===== config.mk =====
export PLATFORM = ihp-sg13g2
export DESIGN_NAME = piso_tx
export DESIGN_NICKNAME = d
export VERILOG_FILES = /design/src/rtl/piso_tx.sv
export SDC_FILE = /design/constraint.sdc
export NUM_CORES = 1
export LEC_CHECK = 0
export ABC_CLOCK_PERIOD_IN_PS = 2400
export BUFFER_PORTS_ARGS = -buffer_cell sg13g2_buf_4
export CORE_AREA = 20 20 83 86
export DETAILED_ROUTE_END_ITERATION = 8
export DIE_AREA = 0 0 103 106
export GPL_TIMING_DRIVEN = 1
export PLACE_DENSITY_LB_ADDON = 0.12
export SLEW_MARGIN = 25
export SYNTH_ARGS = -nofsm -noshare
export SYNTH_HDL_FRONTEND = slang
export SYNTH_SLANG_ARGS = --single-unit

===== constraint.sdc =====
create_clock -name clk -period 2.4 [get_ports clk]
set_clock_uncertainty 0.15 [all_clocks]
set_input_delay 0.36 -clock clk [delete_from_list [all_inputs] [get_ports clk]]
set_output_delay 0.36 -clock clk [all_outputs]
set_load 0.01 [all_outputs]

===== src/rtl/piso_tx.sv =====
// piso_tx: parallel-in serial-out transmitter.
// A WIDTH-bit word is accepted on a valid/ready handshake and shifted out
// one bit per clock, framed by sout_valid / sout_first / sout_last. A
// one-word holding buffer lets the next word wait while the current frame
// is in flight, so back-to-back frames stream with no idle cycle.
//
// Ports:
//   clk        system clock, rising edge
//   rst        synchronous active-high reset
//   din        parallel word to transmit
//   din_valid  din holds a word
//   din_ready  a word can be accepted this cycle
//   sout       serial data bit (registered)
//   sout_valid sout carries a frame bit
//   sout_first sout is bit 0 of a frame
//   sout_last  sout is the final bit of a frame
module piso_tx #(
  parameter int WIDTH     = 4,
  parameter bit LSB_FIRST = 1'b0
) (
  input  logic             clk,
  input  logic             rst,
  input  logic [WIDTH-1:0] din,
  input  logic             din_valid,
  output logic             din_ready,
  output logic             sout,
  output logic             sout_valid,
  output logic             sout_first,
  output logic             sout_last
);

  localparam int CW = (WIDTH > 1) ? $clog2(WIDTH) : 1;
  localparam logic [CW-1:0] LAST = CW'(WIDTH - 1);

  typedef enum logic {IDLE, SHIFT} state_t;

  state_t          state;
  logic [CW-1:0]   cnt;
  logic            buf_full;
  logic [WIDTH-1:0] shreg_p0;
  logic [WIDTH-1:0] buf_p0;

  logic             xfer;
  logic             at_last;
  logic             load;
  logic [WIDTH-1:0] load_w;
  logic [WIDTH-1:0] shreg_adv;
  logic [CW-1:0]    cnt_nxt;

  // Drop the bit just sent so the next one sits at the output end.
  function automatic logic [WIDTH-1:0] advance(input logic [WIDTH-1:0] w);
    if (LSB_FIRST) return w >> 1;
    else           return w << 1;
  endfunction

  function automatic logic head(input logic [WIDTH-1:0] w);
    if (LSB_FIRST) return w[0];
    else           return w[WIDTH-1];
  endfunction

  assign din_ready = (state == IDLE) || !buf_full;
  assign xfer      = din_valid && din_ready;
  assign at_last   = (cnt == LAST);
  assign shreg_adv = advance(shreg_p0);
  assign cnt_nxt   = cnt + 1'b1;

  // A new frame starts either from IDLE on a transfer, or at the last bit of
  // the current frame: the buffered word wins, otherwise din bypasses the
  // buffer (only possible when the buffer is empty, since din_ready is 0
  // while it is full).
  always_comb begin
    load   = 1'b0;
    load_w = din;
    if (state == IDLE) begin
      load = xfer;
    end else if (at_last) begin
      if (buf_full) begin
        load   = 1'b1;
        load_w = buf_p0;
      end else begin
        load = xfer;
      end
    end
  end

  // Stage p0: control and framing outputs.
  always_ff @(posedge clk) begin
    if (rst) begin
      state      <= IDLE;
      cnt        <= '0;
      buf_full   <= 1'b0;
      sout       <= 1'b0;
      sout_valid <= 1'b0;
      sout_first <= 1'b0;
      sout_last  <= 1'b0;
    end else begin
      if (load) begin
        state      <= SHIFT;
        cnt        <= '0;
        sout       <= head(load_w);
        sout_valid <= 1'b1;
        sout_first <= 1'b1;
        sout_last  <= (WIDTH == 1);
        if (state == SHIFT && buf_full) buf_full <= 1'b0;
      end else if (state == SHIFT && !at_last) begin
        cnt        <= cnt_nxt;
        sout       <= head(shreg_adv);
        sout_first <= 1'b0;
        sout_last  <= (cnt_nxt == LAST);
        if (xfer) buf_full <= 1'b1;
      end else begin
        state      <= IDLE;
        cnt        <= '0;
        sout       <= 1'b0;
        sout_valid <= 1'b0;
        sout_first <= 1'b0;
        sout_last  <= 1'b0;
      end
    end
  end

  // Stage p0: data registers, qualified by the control state above.
  always_ff @(posedge clk) begin
    if (load) begin
      shreg_p0 <= load_w;
    end else if (state == SHIFT) begin
      shreg_p0 <= shreg_adv;
    end
    if (state == SHIFT && !at_last && xfer) begin
      buf_p0 <= din;
    end
  end

endmodule


==> results.toml, run 1 <==
[run_status]
status = "finished clean"

[routing]
metal3_length_um = 777
wl_metal2_um = 861
first_iter_violations = 12
wirelength_um = 1670
dr_wl_metal4_um = 33
drtPass1Iterations = 4
wire_per_inst_um = 21.2
drc = 0
avgViaCountPerCell = 5.16
num_vias = 408
ant_nets = 0

[setup_path]
critPathKind = "register to register"
rr_startpoint = "state"
crit_required_ns = 2.32
worstRegToRegCells = 4
r2r_end = "shreg_p0[2]"
crit_arrival_ns = 1.19
path_max_fanout = 6
cp-end-kind = "register"
reg2reg_slack_ns = 1.13
crit_path_start_kind = "register"

[finish]
area_growth_pct = 23.4
fillers = 255
final_cells = 79
final_layout_size_suffix_gt1_share_pct = 20.3
nets = 88
n_antenna_cell = 0

[pwr]
peakVddDrop_uv = 3840
power_leakage_nw = 152
power.density_nw_per_um2 = 337

[synth]
netlist_area_um2 = 1140
yosysUniqueCellTypes = 15
synth-seq-area-share_pct = 60.2
avgSynthCellArea_um2 = 21.5
ys_ff_latch = 14
synth_top_area_cell = "dfrbpq_1"
yosys-top-cells-area = "dfrbpq_1 60%, mux2_1 16%, nand2_1 3.8%, mux2_2 3.5%, a21oi_1 3.2%"
synth_top_area_share_pct = 60.2
synth_cells = 53
yosys_warnings = 1

[clock_tree]
numCtsBuffers = 3
clk_pin_slew_worst_paths_ns = 0.07
clock-sinks = 14
htree_levels = 1
clock_path_buffers = 2
cts_tree = "built"
clock_latency_ns = 0.18
cts-root-buf = "buf_2"
postCtsHoldBufs = 0
cts_resized = 0
post_cts.repair.setup_buffers = 0

[die]
die_w_um = 103
n_tap_cell = 0
dieArea_um2 = 10900
start_util_pct = 30.2
rows = 16
die-height_um = 106
boundaryPins = 12
core_area_um2 = 3770

[run]
maxCapViolCount = 0

[min_path]
hp-class = "primary input to register"
hold_depth = 2
hold_start = "rst"
hold_end = "buf_full"

[placed_design]
pre_cts_ws_ns = 1.11
dp.cells = 76
place.port_buffers = 11
hpwl_um = 1340
place_congestion = 0.473

[sta]
setup-violations-final = 0
max_freq_ghz = 0.785
period_share_pct = 53.1
rsz0062_at_grt = "false"
fanout_violations = 0
min_period_ns = 1.27
final.setup.tns_ns = 0
finalHoldViolCount = 0
setup_ws_ns = 1.13
tightest_slew_ns = 0.362
worst_hold_slack_ns = 0.161
relSlewSlack_pct = 85.6
slew_viol_final = 0

[grt]
grt_pass1_vias = 422
antenna_found_initial = 0
grt_pass1_wl_um = 2690
grt.overflow.total = 0
grt_use_total_pct = 2.41
grt_start_max_net_pins = 8
critical path: stages, from the launching register on:
cell	delay, ns
dfrbpq_1	0.25
nand4_1	0.33
mux2_1	0.21
mux2_1	0.11
mux2_1	0.11
how the worst max path moves through the flow:
stage	from	end	slack (ns)	depth (start not counted)
floorplan	din_valid	shreg_p0[1]	1.26	4
global placement	din_valid	shreg_p0[2]	1.10	5
detailed placement	state	shreg_p0[2]	1.11	4
CTS	state	shreg_p0[2]	1.09	4
global route	state	shreg_p0[2]	1.00	4
finish	state	shreg_p0[2]	1.13	4
power by group:
part | switching [mW] | internal [mW] | total (mW)
clock | 0.0464 | 0.0253 | 0.0717
sequential | 0.00991 | 0.348 | 0.358
combinational | 0.0170 | 0.0283 | 0.0452
total | 0.0732 | 0.401 | 0.475
final cells by class:
| type | count | area [µm²] | area share, % |
|---|---|---|---|
| clock buffer | 3 | 27.2 | 1.94 |
| inverter | 3 | 16.3 | 1.16 |
| multi-input combinational | 33 | 408 | 29.0 |
| sequential | 14 | 686 | 48.8 |
| tie | 14 | 102 | 7.23 |
| timing repair buffer | 12 | 167 | 11.9 |
Yosys cell counts, drive strengths merged:
cell type  number
dfrbpq         14
nand4           3
and2            2
buf             2
mux2           12
a22oi           1
nand3           1
nor2            3
inv             3
a21oi           4
tiehi           1
xnor2           1
nand2           6
kinds of logic after synthesis:
| family | share of synthesized area [%] |
|---|---|
| muxes | 19.4 |
| xor gates and xnor gates | 1.27 |
| AOI/OAI and AO/OA | 4.14 |
| buffers and inverters | 3.34 |
| DFF | 60.2 |
| and+or+nand+nor | 11.0 |
| other | 0.637 |
state kept, by name (all words and copies together) (netlist names):
signal	flops
sout_first	1
state	1
cnt	2
sout	1
buf_full	1
shreg_p0	3
buf_p0	4
sout_last	1
per-layer routing:
layer   track usage (%)  part of all wire, %
Metal5                0                    0
Metal4                0                  2.0
Metal2             6.02                   52
Metal3             3.92                   46
metrics by stage:
| stage | total power, mW | util, % | cell area [µm²] |
|---|---|---|---|
| CTS | 0.481 | 37.3 | 1410 |
| global placement | 0.411 | 36.5 | 1380 |
| floorplan | 0.392 | - | 1230 |
| global route | 0.495 | 37.3 | 1410 |
| finish | 0.475 | 37.3 | 1410 |
| detailed placement | 0.411 | 36.5 | 1380 |
placed cells by master (no fill, tap or decap), types with 3 or more instances in the layout:
cell,synthesis,layout
nor2_1,3,3
mux2_1,10,10
tiehi,1,14
a21oi_1,4,4
buf_4,1,11
buf_2,0,3
nand2_1,6,6
inv_1,3,3
dfrbpq_1,14,14
nand4_1,3,3
No activity file was read; power rests on OpenSTA's default activity.
==> run 2: changes to the inputs <==
--- a/config.mk
+++ b/config.mk
@@ -5,7 +5,8 @@
 export SDC_FILE = /design/constraint.sdc
 export NUM_CORES = 1
 export LEC_CHECK = 0
-export ABC_CLOCK_PERIOD_IN_PS = 2400
+export ABC_AREA = 1
+export ABC_CLOCK_PERIOD_IN_PS = 1100
 export BUFFER_PORTS_ARGS = -buffer_cell sg13g2_buf_4
 export CORE_AREA = 20 20 83 86
 export DETAILED_ROUTE_END_ITERATION = 8
==> constraint.sdc (replaced) <==
create_clock -name clk -period 1.1 [get_ports clk]
set_clock_uncertainty 0.15 [all_clocks]
set_input_delay 0.165 -clock clk [delete_from_list [all_inputs] [get_ports clk]]
set_output_delay 0.165 -clock clk [all_outputs]
set_load 0.01 [all_outputs]
==> run 2 against run 1 <==
Worst hold slack lost 0.15 ns. Via count grew 19%. Sequential share of layout area shrank 2.8 points. Sequential power grew 120%. Combinational power grew 140%. Register-to-register slack lost 1.0 ns. Total power grew 120%. Non-clock buffer count grew 1. Flip-flop and latch count is the same. Global-route usage grew 0.19 points. Largest power group unchanged.
==> results.toml, run 2 <==
[run_status]
status = "finished clean"

[setup_path]
crit_arrival_ns = 0.91
critPathKind = "register to register"
crit_required_ns = 1.01
cp-end-kind = "register"
crit_family = "simple AND/OR/NAND/NOR gates"
path_max_fanout = 7
r2r_end = "shreg_p0[1]"
reg2reg_slack_ns = 0.1
critPathMaxStageDelay_ns = 0.25
crit_top_cell = "nand2_2"
crit_path_start_kind = "register"
crit_start = "state"
crit_buf_inv = 0
critPathSlowestCell = "dfrbpq_1"
rr_startpoint = "state"
worstRegToRegCells = 6
worstPathCellList = "nand2_2, nand2_2, nand2_2, nor2_1, nand2_2, a21oi_2"

[sta]
min_period_ns = 1.00
fanout_violations = 0
finalHoldViolCount = 0
worst_hold_slack_ns = 0.0149
setup-violations-final = 0
setup_ws_ns = 0.0992
period_share_pct = 91.0
final.setup.tns_ns = 0
max_freq_ghz = 0.999
slew_viol_final = 0
tightest_slew_ns = 0.162
relSlewSlack_pct = 93.5
rsz0062_at_grt = "false"

[placed_design]
place_congestion = 0.473
pre_cts_ws_ns = 0.0661
hpwl_um = 1400
place.port_buffers = 11

[pwr]
power.density_nw_per_um2 = 702
p_total_mw = 1.05
p_seq_share_pct = 74.6
switching_share_pct = 16.9
power_leakage_nw = 146
combPwrFrac_pct = 10.4
clkPwrFrac_pct = 14.9
peakVddDrop_uv = 3690
p_switching_mw = 0.178
power.internal_mw = 0.874

[grt]
antenna_found_initial = 0
grt_pass1_wl_um = 2980
grt_start_max_net_pins = 9
grt_use_total_pct = 2.60
grt_pass1_vias = 546
grt.overflow.total = 0

[routing]
ant_nets = 0
wirelength_um = 1710
avgViaCountPerCell = 4.81
drc = 0
wire_per_inst_um = 16.9
num_vias = 486
wl_metal2_um = 932
drtPass1Iterations = 3
metal3_length_um = 771
dr_wl_metal4_um = 7
top_layer_used = "Metal4"
first_iter_violations = 21

[finish]
fillers = 257
n_antenna_cell = 0
multi_input_area_um2 = 434
area_growth_pct = 25.2
regArea_um2 = 689
reg.largest.list = "buf_p0 x4, shreg_p0 x3, cnt x2"
final_layout_size_suffix_gt1_share_pct = 31.7
final_common_cell = "tiehi"
regMostFlops = "buf_p0"
largest_reg_flops = 4
final_cell_mix = "14 x tiehi, 12 x dfrbpq_1, 12 x buf_4"
nets = 110

[clock_tree]
post_cts.repair.setup_buffers = 0
clock-sinks = 14
cts-root-buf = "buf_2"
htree_levels = 1
clk_pin_slew_worst_paths_ns = 0.08
clock_path_buffers = 2
cts_tree = "built"
numCtsBuffers = 3
clock_latency_ns = 0.18

[run]
maxCapViolCount = 0

[synth]
avgSynthCellArea_um2 = 16.4
synth_top_area_share_pct = 57.3
yosys-top-cells-area = "dfrbpq_1 57%, nand2_2 6.4%, nand2_1 6.1%, o21ai_1 5.3%, nor2_1 4.8%"
synthFlopType = "dfrbpq_1"
synth.most_common_cell = "dfrbpq_1"
yosysUniqueCellTypes = 16
netlist_area_um2 = 1200
synth_top_area_cell = "dfrbpq_1"
synth-seq-area-share_pct = 57.3
synth_cells = 73
ys_ff_latch = 14
synth_commonest_cells = "14 x dfrbpq_1, 10 x nand2_1, 9 x inv_1"
yosys_warnings = 1

[min_path]
hold_end = "buf_p0[2]"
hold_start = "din[2]"
hp-class = "primary input to register"
hold_depth = 3

[die]
n_tap_cell = 0
core_area_um2 = 3770
boundaryPins = 12
dieArea_um2 = 10900
rows = 16
die_w_um = 103
start_util_pct = 31.7
die-height_um = 106
[run 2: changes by cell type in the layout (fill, tap and decap cells not counted), sizes merged, moves of 7 or more]
cell and delta:
mux2 -12, nor2 +9, nand2 +11, inv +7, o21ai +7
[run 2: per-layer routing]
metal | track usage [%] | up-vias
Metal5 | 0 | -
Metal4 | 0 | 0
Metal3 | 4.31 | 2
Metal2 | 6.39 | 205
Metal1 | - | 279
[run 2: logic make-up (layout without fill, tap and decap cells)]
kind of cell / Yosys count / count (layout) / share of synthesized area (%)
AND/OR/NAND/NOR: 33 / 33 / 24.7
AO/OA/AOI/OAI: 14 / 14 / 11.5
flip-flops: 14 / 14 / 57.3
buffers and inverters: 11 / 26 / 5.91
other: 1 / 14 / 0.606
[run 2: timing repair]
action | in CTS | in global routing
hold endpoints to repair | 3 | 0
hold buffers | 1 | 0
setup endpoints to repair | 0 | 4
resized for setup | 0 | 4
[run 2: how the worst max path moves through the flow]
stage | cells after the start | slack [ns] | end
after floorplan | 6 | 0.16 | shreg_p0[1]
after global placement | 6 | 0.05 | buf_p0[2]
after detailed placement | 6 | 0.07 | buf_p0[2]
after CTS | 6 | 0.03 | buf_p0[2]
after global routing | 5 | 0.01 | buf_p0[2]
final | 6 | 0.1 | shreg_p0[1]
[run 2: area by class of cell]
type / count / area share (%)
flip-flops and latches: 14 / 46.0
multi-input cells: 47 / 28.9
repair buffers: 13 / 12.7
tie cells: 14 / 6.78
inverters: 10 / 3.75
clock buffers: 3 / 1.82
[run 2: metrics by stage]
| step | cell area [µm²] | util (%) | std cells |
|---|---|---|---|
| after detailed placement | 1440 | 38.3 | 97 |
| final | 1500 | 39.7 | 101 |
| after global placement | 1440 | 38.3 | 97 |
| after CTS | 1490 | 39.4 | 101 |
| after floorplan | 1290 | - | 86 |
| after global routing | 1500 | 39.7 | 101 |
[run 2: power groups by stage]
stage                     Sequential [mW]  Clock (mW)  Combinational, mW
final                               0.785       0.157              0.110
after global routing                0.788       0.181              0.127
after CTS                           0.784       0.169              0.110
after detailed placement            0.800           0              0.108
after global placement              0.801           0              0.108
after floorplan                     0.796           0             0.0709
[run 2: tightest hold or removal path, cell delays in order]
cell,delay [ns]
buf_4,0.06
inv_1,0.03
o21ai_1,0.06
